### src/rtl/pipelined_borrow_subtractor_if.sv
// Operand/result handshake bundle for the pipelined borrow subtractor.
// The master offers operands and accepts results; the slave is the pipeline.
interface pipelined_borrow_subtractor_if;
    logic        in_valid;
    logic        in_ready;
    logic [15:0] a;
    logic [15:0] b;
    logic        bin;
    logic        out_valid;
    logic        out_ready;
    logic [15:0] diff;
    logic        bout;
    logic        ovf;

    modport master (
        output in_valid, a, b, bin, out_ready,
        input  in_ready, out_valid, diff, bout, ovf
    );

    modport slave (
        input  in_valid, a, b, bin, out_ready,
        output in_ready, out_valid, diff, bout, ovf
    );
endinterface

### src/rtl/pipelined_borrow_subtractor.sv
// Five-stage 16-bit a - b - bin subtractor; each stage resolves one bit segment and
// hands its borrow to the next stage through a register. The whole pipe advances as one.
module pipelined_borrow_subtractor (
    input logic                          clk,
    input logic                          rst,
    pipelined_borrow_subtractor_if.slave bus
);
    localparam int NumStages = 5;
    localparam int SegLo [NumStages] = '{0, 2, 4, 7, 11};
    localparam int SegW  [NumStages] = '{2, 2, 3, 4, 5};

    logic                 adv;
    logic [NumStages-1:0] valid_q;
    logic [NumStages-1:0] borrow_q;
    logic [15:0]          diff_q [NumStages];
    logic [15:0]          a_q    [NumStages-1];
    logic [15:0]          b_q    [NumStages-1];
    logic                 ovf_q;

    logic [NumStages-1:0] valid_in;
    logic [NumStages-1:0] borrow_in;
    logic [NumStages-1:0] borrow_d;
    logic [15:0]          a_in    [NumStages];
    logic [15:0]          b_in    [NumStages];
    logic [15:0]          diff_in [NumStages];
    logic [15:0]          diff_d  [NumStages];
    logic [15:0]          a_d     [NumStages-1];
    logic [15:0]          b_d     [NumStages-1];
    logic [5:0]           seg_res [NumStages];
    logic                 ovf_d;

    // Ripple of a + ~b + ~bor over the low w bits; returns {borrow_out, diff_bits}.
    function automatic logic [5:0] seg_sub(input logic [4:0] x, input logic [4:0] y,
                                           input logic bor, input int w);
        logic [4:0] s;
        logic       c;
        logic       p;
        logic       g;
        s = '0;
        c = ~bor;
        for (int i = 0; i < 5; i++) begin
            if (i < w) begin
                p    = x[i] ^ ~y[i];
                g    = x[i] & ~y[i];
                s[i] = p ^ c;
                c    = g | (p & c);
            end
        end
        return {~c, s};
    endfunction

    always_comb begin
        adv          = bus.out_ready | ~valid_q[NumStages-1];
        valid_in[0]  = bus.in_valid;
        a_in[0]      = bus.a;
        b_in[0]      = bus.b;
        borrow_in[0] = bus.bin;
        diff_in[0]   = '0;
        for (int k = 1; k < NumStages; k++) begin
            valid_in[k]  = valid_q[k-1];
            a_in[k]      = a_q[k-1];
            b_in[k]      = b_q[k-1];
            borrow_in[k] = borrow_q[k-1];
            diff_in[k]   = diff_q[k-1];
        end
        for (int k = 0; k < NumStages; k++) begin
            seg_res[k]  = seg_sub(5'(a_in[k] >> SegLo[k]), 5'(b_in[k] >> SegLo[k]),
                                  borrow_in[k], SegW[k]);
            borrow_d[k] = seg_res[k][5];
            diff_d[k]   = diff_in[k] | (16'(seg_res[k][4:0]) << SegLo[k]);
        end
        // Only the operand bits of later segments travel on.
        for (int k = 0; k < NumStages - 1; k++) begin
            a_d[k] = a_in[k] & ~((16'd1 << (SegLo[k] + SegW[k])) - 16'd1);
            b_d[k] = b_in[k] & ~((16'd1 << (SegLo[k] + SegW[k])) - 16'd1);
        end
        ovf_d = (a_in[NumStages-1][15] ^ b_in[NumStages-1][15]) &
                (diff_d[NumStages-1][15] ^ a_in[NumStages-1][15]);
    end

    always_ff @(posedge clk) begin
        if (rst) begin
            valid_q  <= '0;
            borrow_q <= '0;
            ovf_q    <= 1'b0;
            for (int k = 0; k < NumStages; k++) diff_q[k] <= '0;
            for (int k = 0; k < NumStages - 1; k++) begin
                a_q[k] <= '0;
                b_q[k] <= '0;
            end
        end else if (adv) begin
            valid_q  <= valid_in;
            borrow_q <= borrow_d;
            ovf_q    <= ovf_d;
            for (int k = 0; k < NumStages; k++) diff_q[k] <= diff_d[k];
            for (int k = 0; k < NumStages - 1; k++) begin
                a_q[k] <= a_d[k];
                b_q[k] <= b_d[k];
            end
        end
    end

    assign bus.in_ready  = adv;
    assign bus.out_valid = valid_q[NumStages-1];
    assign bus.diff      = diff_q[NumStages-1];
    assign bus.bout      = borrow_q[NumStages-1];
    assign bus.ovf       = ovf_q;
endmodule

### src/flat_wrapper.sv
// flat-port wrapper written by rule: the top's interface ports become plain ports
module pipelined_borrow_subtractor_flat 
  (clk, rst, bus_in_valid, bus_a, bus_b, bus_bin, bus_out_ready, bus_in_ready, bus_out_valid, bus_diff, bus_bout, bus_ovf);
  pipelined_borrow_subtractor_if bus_i ();
  input logic clk;
  input logic rst;
  input wire logic [$bits(bus_i.in_valid)-1:0] bus_in_valid;
  input wire logic [$bits(bus_i.a)-1:0] bus_a;
  input wire logic [$bits(bus_i.b)-1:0] bus_b;
  input wire logic [$bits(bus_i.bin)-1:0] bus_bin;
  input wire logic [$bits(bus_i.out_ready)-1:0] bus_out_ready;
  output wire logic [$bits(bus_i.in_ready)-1:0] bus_in_ready;
  output wire logic [$bits(bus_i.out_valid)-1:0] bus_out_valid;
  output wire logic [$bits(bus_i.diff)-1:0] bus_diff;
  output wire logic [$bits(bus_i.bout)-1:0] bus_bout;
  output wire logic [$bits(bus_i.ovf)-1:0] bus_ovf;
  assign bus_i.in_valid = bus_in_valid;
  assign bus_i.a = bus_a;
  assign bus_i.b = bus_b;
  assign bus_i.bin = bus_bin;
  assign bus_i.out_ready = bus_out_ready;
  assign bus_in_ready = bus_i.in_ready;
  assign bus_out_valid = bus_i.out_valid;
  assign bus_diff = bus_i.diff;
  assign bus_bout = bus_i.bout;
  assign bus_ovf = bus_i.ovf;
  pipelined_borrow_subtractor u_core (.clk(clk), .rst(rst), .bus(bus_i));
endmodule
### config.mk
export PLATFORM = ihp-sg13g2
export DESIGN_NAME = pipelined_borrow_subtractor_flat
export DESIGN_NICKNAME = d
export VERILOG_FILES = /design/src/rtl/pipelined_borrow_subtractor_if.sv /design/src/rtl/pipelined_borrow_subtractor.sv /design/src/flat_wrapper.sv
export SDC_FILE = /design/constraint.sdc
export NUM_CORES = 1
export LEC_CHECK = 0
export CAP_MARGIN = 0
export CORE_ASPECT_RATIO = 1.5
export CORE_MARGIN = 20
export CORE_UTILIZATION = 55
export CTS_CLUSTER_SIZE = 6
export DETAILED_ROUTE_END_ITERATION = 10
export DONT_BUFFER_PORTS = 1
export GPL_ROUTABILITY_DRIVEN = 0
export PLACE_DENSITY = 0.83
export SYNTH_ARGS = -nofsm -noshare
export SYNTH_HDL_FRONTEND = slang
export SYNTH_SLANG_ARGS = --single-unit
export TNS_END_PERCENT = 20
### constraint.sdc
create_clock -name clk -period 1.4 [get_ports clk]
set_input_delay 0.28 -clock clk [delete_from_list [all_inputs] [get_ports clk]]
set_output_delay 0.28 -clock clk [all_outputs]
set_load 0.01 [all_outputs]
==> results of run 1 <==
==> cells by family (layout without fill, tap and decap cells) <==
logic type                after synthesis  in the layout  synth area share
AOI/OAI and AO/OA                     154            154            0.1297
xor gates and xnor gates               25             25           0.03357
buffers and inverters                  54            114           0.03558
DFF                                   131            131            0.5937
muxes                                   1              1          0.001846
other                                   1            131         0.0006714
and+or+nand+nor                       293            293            0.2049
==> what timing repair did <==
action                                  CTS  global route
resized for setup                         0             2
endpoints found under the setup margin    0             6
hold buffers                              0             3
hold endpoints to repair                  0             3
==> worst reg2reg max path, stage delays in order, from the launching register on <==
cell      delay (ps)
dfrbpq_1         200
nor2b_1          150
buf_1            160
buf_2            170
buf_2            110
buf_1            170
nand2_1           90
a21oi_1           80
==> worst max-delay path by stage <==
stage | slack [ps] | to | from | depth (start not counted)
final | 90 | bus_in_ready | u_core.valid_q[4]$_SDFFE_PP0P_ | 3
after global routing | 2 | bus_in_ready | u_core.valid_q[4]$_SDFFE_PP0P_ | 3
after CTS | 10 | bus_in_ready | u_core.valid_q[4]$_SDFFE_PP0P_ | 3
after detailed placement | 100 | u_core.a_q[2][10]$_SDFFCE_PN0P_ | bus_out_ready | 7
after global placement | 180 | u_core.a_q[1][8]$_SDFFCE_PN0P_ | bus_out_ready | 7
after floorplan | 310 | u_core.bus.ovf$_SDFFE_PP0P_ | u_core.b_q[3][9]$_SDFFCE_PN0P_ | 6
==> stage by stage <==
stage / util / setup WS, ps / cells / cell area [um2]
3_3_place_gp: 0.6204 / 184.5 / 791 / 11790
4_1_cts: 0.7016 / 10.75 / 846 / 13330
3_5_place_dp: 0.6216 / 101.2 / 794 / 11810
5_1_grt: 0.7044 / 2.174 / 849 / 13380
6_report: 0.7044 / 93.57 / 849 / 13380
2_1_floorplan: - / 310.7 / 789 / 11750
==> power by group through the flow <==
stage / registers (mW) / clock network, mW / logic, mW
floorplan: 5.38 / 0 / 0.255
global placement: 5.40 / 0 / 0.260
detailed placement: 5.40 / 0 / 0.272
CTS: 5.37 / 4.76 / 0.276
global route: 5.38 / 4.93 / 0.337
finish: 5.37 / 4.71 / 0.290
==> synth_stat cells (all sizes together) <==
cell / instances / area share
xor2: 5 / 0.0067
nor3: 7 / 0.0059
nor2b: 12 / 0.010
and3: 1 / 0.0012
a21oi: 138 / 0.12
nor4: 1 / 0.0010
nand2b: 13 / 0.011
inv: 10 / 0.0050
nand3: 3 / 0.0025
nor2: 20 / 0.013
and2: 3 / 0.0025
tiehi: 1 / 0.00067
nand2: 230 / 0.15
nand4: 3 / 0.0030
mux2: 1 / 0.0018
buf: 44 / 0.031
dfrbpq: 131 / 0.59
o21ai: 16 / 0.013
xnor2: 20 / 0.027
==> layout make-up <==
class	count	share of cell area
clock buffers	49	0.1124
clock inverters	3	0.001220
inverters	10	0.004067
multi-input cells	473	0.2989
flip-flops and latches	131	0.4795
tie cells	131	0.07104
repair buffers	52	0.03281
==> per-layer routing <==
metal	vias to the layer above	share of wire	global-route usage	routed length, um
Metal1	2493	-	-	-
Metal2	1995	0.60	0.2221	10730
Metal3	105	0.36	0.09989	6481
Metal4	0	0.032	0.0005573	578
Metal5	-	0	0	0
==> registers in the layout, indices dropped and copies added (netlist names) <==
register / flops
u_core.borrow_q: 5
u_core.valid_q: 5
u_core.a_q: 40
u_core.b_q: 40
u_core.diff_q: 40
u_core.bus.ovf: 1
==> out/metrics.cfg, run 1 <==
[status]
outcome=complete, but fails checks
violations=negative hold slack, max-fanout violations

[routing]
drcViolationCount=0
wire_per_inst_um=20.96
antenna_left=0
drt_iter0_drc=287
firstDrtPassIters=4
wl_mm=17.79
routed_via_density=5.410
vias=4593

[worst_setup_path]
critPathCaptureType=output pin
critPathKind=reg2out
crit_fanout=8
crit_required_ps=1120
cp_top_family=buffers and inverters
r2r_slack_ps=140
reg2reg_depth=7
path_cells=nor2b_1, inv_1, buf_2
regToRegStartpoint=u_core.valid_q[4]$_SDFFE_PP0P_
path_buf_inv=2
start_kind=flip-flop
arrival_ps=1030
r2r_end=u_core.a_q[1][7]$_SDFFCE_PN0P_
critPathMaxStageDelay_ps=200
cpMaxStageDelayCell=dfrbpq_1

[clock_network]
cts_tree=built
cts_buffers=49
postCtsSetupBuffers=0
insertion_delay_ps=360
clk_pin_slew_ps=20
htree_levels=5
root_buffer=buf_8
cts_buffer_depth=3
cts_sinks=131

[floorplan]
nWellTaps=0
initial_core_util=0.5689
die_w_um=154.5
coreArea_mm2=0.01900
ios=57
die_area_mm2=0.03270
std_cell_rows=44
fp.dieH_um=211.7

[timing]
min_period_ps=1306
fin_tns_setup_ps=0
hold_slack_ps=-11.52
drv_fanout=1
tightest_slew_ps=228.4
fmax_mhz=765.4
period_share=0.9332
final-hold-violation-count=4
slew_headroom=0.9089
rsz0062_at_grt=false
setup_viol=0
clock_skew_ps=10.59
final_max_slew_viol_count=0

[pwr]
p_clk_frac=0.454
internal_power_mw=8.791
p_total_mw=10.36
p_sw_frac=0.1515
power_frac_seq=0.518
combPwrFrac=0.028
leakage_nw=433.1
p_switching_mw=1.569
ir_drop_mv=12.01
p_per_area_mw_per_mm2=774.2

[global_routing]
grt_use_total=0.07696
grt_pass1_wl_mm=29.01
antenna_found_initial=0
grt_max_degree=125
grt_overflow_total=0
grt_pass1_vias=4638

[synth]
ys_types=21
synth_cells=659
synth-seq-area-share=0.5937
synth_seq_cells=131
postSynthAreaPerCell_um2=16.40
yosysWarnings=1
synth_area_mm2=0.01081

[run]
maxCapViolCount=0

[finish]
nFillCells=870
diodes=0
multi_input_area_mm2=0.004001
register_area_mm2=0.006418
syn_to_final_growth_pct=23.80
layout-drive-gt1-share=0.07303
nNetsFinal=885
layout_common_cells=nand2_1 (230), a21oi_1 (137), dfrbpq_1 (131), tiehi (131), buf_1 (38)
final_common_cell=nand2_1

[hold_path]
hp-class=in2reg
worstHoldPathCells=1
min_to=u_core.diff_q[0][75]$_SDFFCE_PN0P_
holdCritStartpoint=rst

[place]
port_buffers=0
dp_hpwl_mm=12.36

No activity file was read; power rests on OpenSTA's default activity.
==> run 2, diff against run 1 <==
--- a/config.mk
+++ b/config.mk
@@ -8,12 +8,12 @@
 export CAP_MARGIN = 0
 export CORE_ASPECT_RATIO = 1.5
 export CORE_MARGIN = 20
-export CORE_UTILIZATION = 55
+export CORE_UTILIZATION = 61
 export CTS_CLUSTER_SIZE = 6
 export DETAILED_ROUTE_END_ITERATION = 10
 export DONT_BUFFER_PORTS = 1
 export GPL_ROUTABILITY_DRIVEN = 0
-export PLACE_DENSITY = 0.83
+export PLACE_DENSITY = 0.9
 export SYNTH_ARGS = -nofsm -noshare
 export SYNTH_HDL_FRONTEND = slang
 export SYNTH_SLANG_ARGS = --single-unit
==> constraint.sdc (replaced) <==
create_clock -name clk -period 1.3 [get_ports clk]
set_input_delay 0.26 -clock clk [delete_from_list [all_inputs] [get_ports clk]]
set_output_delay 0.26 -clock clk [all_outputs]
set_load 0.01 [all_outputs]
==> run 2 against run 1 <==
  * Wire length rose by 7.7%
  * Count of clock-buffer cells in the layout is the same
  * Worst setup slack lost 15 ps
  * Via count increased by 6.4%
  * Combinational power grew 22%
  * Utilization rose by 9.3 points
  * Clock skew up 0.71 ps
  * The flow still finishes with violations (negative hold slack, max-fanout violations)
  * First-iteration DRC count increased by 4.5%
  * Global-route usage rose by 1.2 points
  * Clock power up 8.1%
  * Final cell count grew 2.4%
==> out/metrics.cfg, run 2 (synthesis results as in run 1) <==
[status]
outcome=complete, but fails checks  ; unchanged
violations=negative hold slack, max-fanout violations  ; unchanged

[timing]
fmax_mhz=819.0
period_share=0.9392
clock_skew_ps=11.30  ; was 10.59 ps
rsz0062_at_grt=false  ; unchanged
final-hold-violation-count=53  ; was 4
min_period_ps=1221
drv_fanout=1  ; unchanged
setup_viol=0  ; unchanged
final_max_slew_viol_count=0  ; unchanged
tightest_slew_ps=199.8  ; was 228.4 ps
slew_headroom=0.9203  ; was 0.9089
hold_slack_ps=-44.31  ; was -11.52 ps
fin_tns_setup_ps=0  ; unchanged

[worst_setup_path]
critPathMaxStageDelay_ps=200  ; about the same
start_kind=flip-flop  ; unchanged
path_buf_inv=3  ; was 2
crit_fanout=8  ; unchanged
arrival_ps=960  ; was 1030 ps
worst_path_most_repeated_cell=buf_4
cpMaxStageDelayCell=dfrbpq_2  ; was dfrbpq_1
crit_required_ps=1040  ; was 1120 ps
cp_top_family=buffers and inverters  ; unchanged
critPathKind=reg2out  ; unchanged
critPathCaptureType=output pin  ; unchanged
path_cells=nor2b_2, inv_2, buf_4, buf_4  ; was nor2b_1, inv_1, buf_2

[finish]
diodes=0  ; unchanged
top_regs=u_core.a_q: 40 flops, u_core.b_q: 40 flops, u_core.diff_q: 40 flops  ; unchanged
fin_cells=869  ; was 849
multi_input_area_mm2=0.004004  ; was 0.004001 mm2
fin_util=0.7973  ; was 0.7044
register_area_mm2=0.006419  ; was 0.006418 mm2
layout_common_cells=nand2_1 (230), a21oi_1 (137), tiehi (131)  ; was nand2_1 (230), a21oi_1 (137), dfrbpq_1 (131), tiehi (131), buf_1 (38)
final_common_cell=nand2_1  ; unchanged
layout-drive-gt1-share=0.08170  ; was 0.07303
nNetsFinal=905  ; was 885
nFillCells=624  ; was 870
syn_to_final_growth_pct=27.02  ; was 23.80%
design_area_mm2=0.01373  ; was 0.01338 mm2

[pwr]
p_clk_frac=0.453  ; was 0.454
internal_power_mw=9.494  ; was 8.791 mW
combPwrFrac=0.032  ; was 0.028
p_switching_mw=1.734  ; was 1.569 mW
ir_drop_mv=12.52  ; was 12.01 mV
p_sw_frac=0.1544  ; was 0.1515
power_frac_seq=0.515  ; was 0.518
leakage_nw=327.9  ; was 433.1 nW
p_per_area_mw_per_mm2=817.7  ; was 774.2 mW/mm2

[clock_network]
cts_sinks=131  ; unchanged
cts_buffer_depth=3  ; unchanged
clk_pin_slew_ps=20  ; about the same
htree_levels=5  ; unchanged
root_buffer=buf_8  ; unchanged
cts_buffers=49  ; unchanged
insertion_delay_ps=370  ; was 360 ps
cts_tree=built  ; unchanged

[floorplan]
die_area_mm2=0.03019  ; was 0.03270 mm2
coreArea_mm2=0.01722  ; was 0.01900 mm2
std_cell_rows=42  ; was 44
nWellTaps=0  ; unchanged
fp.dieH_um=203.0  ; was 211.7 um
die_w_um=148.7  ; was 154.5 um
ios=57  ; unchanged
initial_core_util=0.6277  ; was 0.5689

[place]
place_area_mm2=0.01193  ; was 0.01181 mm2
dp_hpwl_mm=12.97  ; was 12.36 mm
port_buffers=0  ; unchanged
placed_cells=800  ; was 794

[routing]
wl_mm=19.17  ; was 17.79 mm
wire_per_inst_um=22.05  ; was 20.96 um
vias=4887  ; was 4593
antenna_left=0  ; unchanged
firstDrtPassIters=4  ; unchanged
drt_iter0_drc=300  ; was 287
routed_via_density=5.624  ; was 5.410
drcViolationCount=0  ; unchanged

[hold_path]
hp-class=in2reg  ; unchanged

[global_routing]
grt_overflow_total=0  ; unchanged
grt_pass1_vias=4911  ; was 4638
grt_use_total=0.08895  ; was 0.07696
antenna_found_initial=0  ; unchanged
grt_pass1_wl_mm=30.84  ; was 29.01 mm
grt_max_degree=124  ; was 125

[run]
maxCapViolCount=0  ; unchanged

[run 2: changes by cell type in the layout (fill, tap and decap cells not counted)]
cell / previous run / this run
nor2b_2: 0 / 1
nor2b_1: 12 / 11
buf_2: 10 / 7
inv_1: 13 / 12
dlygate4sd3_1: 3 / 15
dfrbpq_1: 131 / 130
buf_1: 38 / 40
buf_4: 0 / 6
inv_2: 0 / 1
dfrbpq_2: 0 / 1
buf_8: 34 / 37
[run 2: layer usage]
metal / wire [um] / up-vias / part of all wire / global-route usage
Metal2: 11400 / 2181 / 0.59 / 0.2583
Metal4: 999 / 6 / 0.052 / 0.002705
Metal3: 6754 / 146 / 0.35 / 0.1114
Metal5: 15 / - / 0.00078 / 0
Metal1: - / 2554 / - / -
[run 2: path summary, 6_finish.rpt]
kind | startpoint | endpoint | slack (ps) | depth (start not counted)
max | u_core.valid_q[4]$_SDFFE_PP0P_ | bus_in_ready | 80 | 4
min | rst | u_core.b_q[3][13]$_SDFFCE_PN0P_ | -40 | 1
max reg2reg | u_core.valid_q[4]$_SDFFE_PP0P_ | u_core.b_q[1][6]$_SDFFCE_PN0P_ | 110 | 8
min reg2reg | u_core.diff_q[0][53]$_SDFFCE_PN0P_ | u_core.diff_q[0][69]$_SDFFCE_PN0P_ | 290 | 2
[run 2: layout make-up]
cell class | instances | share of cell area
Tie cell | 131 | 0.06924
Clock buffer | 49 | 0.1095
Sequential cell | 131 | 0.4675
Clock inverter | 3 | 0.001189
Multi-Input combinational cell | 473 | 0.2916
Timing Repair Buffer | 72 | 0.05682
Inverter | 10 | 0.004096
[run 2: what timing repair did]
item | in CTS | in global routing
cloned | 0 | 0
setup buffers | 0 | 2
hold endpoints to repair | 11 | 5
pin swaps | 0 | 1
endpoints found under the setup margin | 1 | 3
resized for setup | 5 | 1
hold buffers | 10 | 5
[run 2: per-stage QoR]
stage,power (mW),setup slack (ps)
2_1_floorplan,6.064,210.7
3_3_place_gp,6.093,179.2
3_5_place_dp,6.123,102.4
4_1_cts,11.24,25.76
5_1_grt,11.53,11.03
6_report,11.23,79.04
[run 2: worst register-to-register path, delay by kind of cell (launching register included)]
family	cells	stage delay, ps
buffers and inverters	5	540
and+or+nand+nor	2	230
DFF	1	200
AOI/OAI and AO/OA	1	80
[run 2: power groups by stage]
stage | Clock, mW | Combinational [mW] | Sequential [mW]
detailed placement | 0 | 0.303 | 5.82
finish | 5.09 | 0.354 | 5.78
global route | 5.34 | 0.401 | 5.79
CTS | 5.12 | 0.329 | 5.78
global placement | 0 | 0.281 | 5.81
floorplan | 0 | 0.274 | 5.79
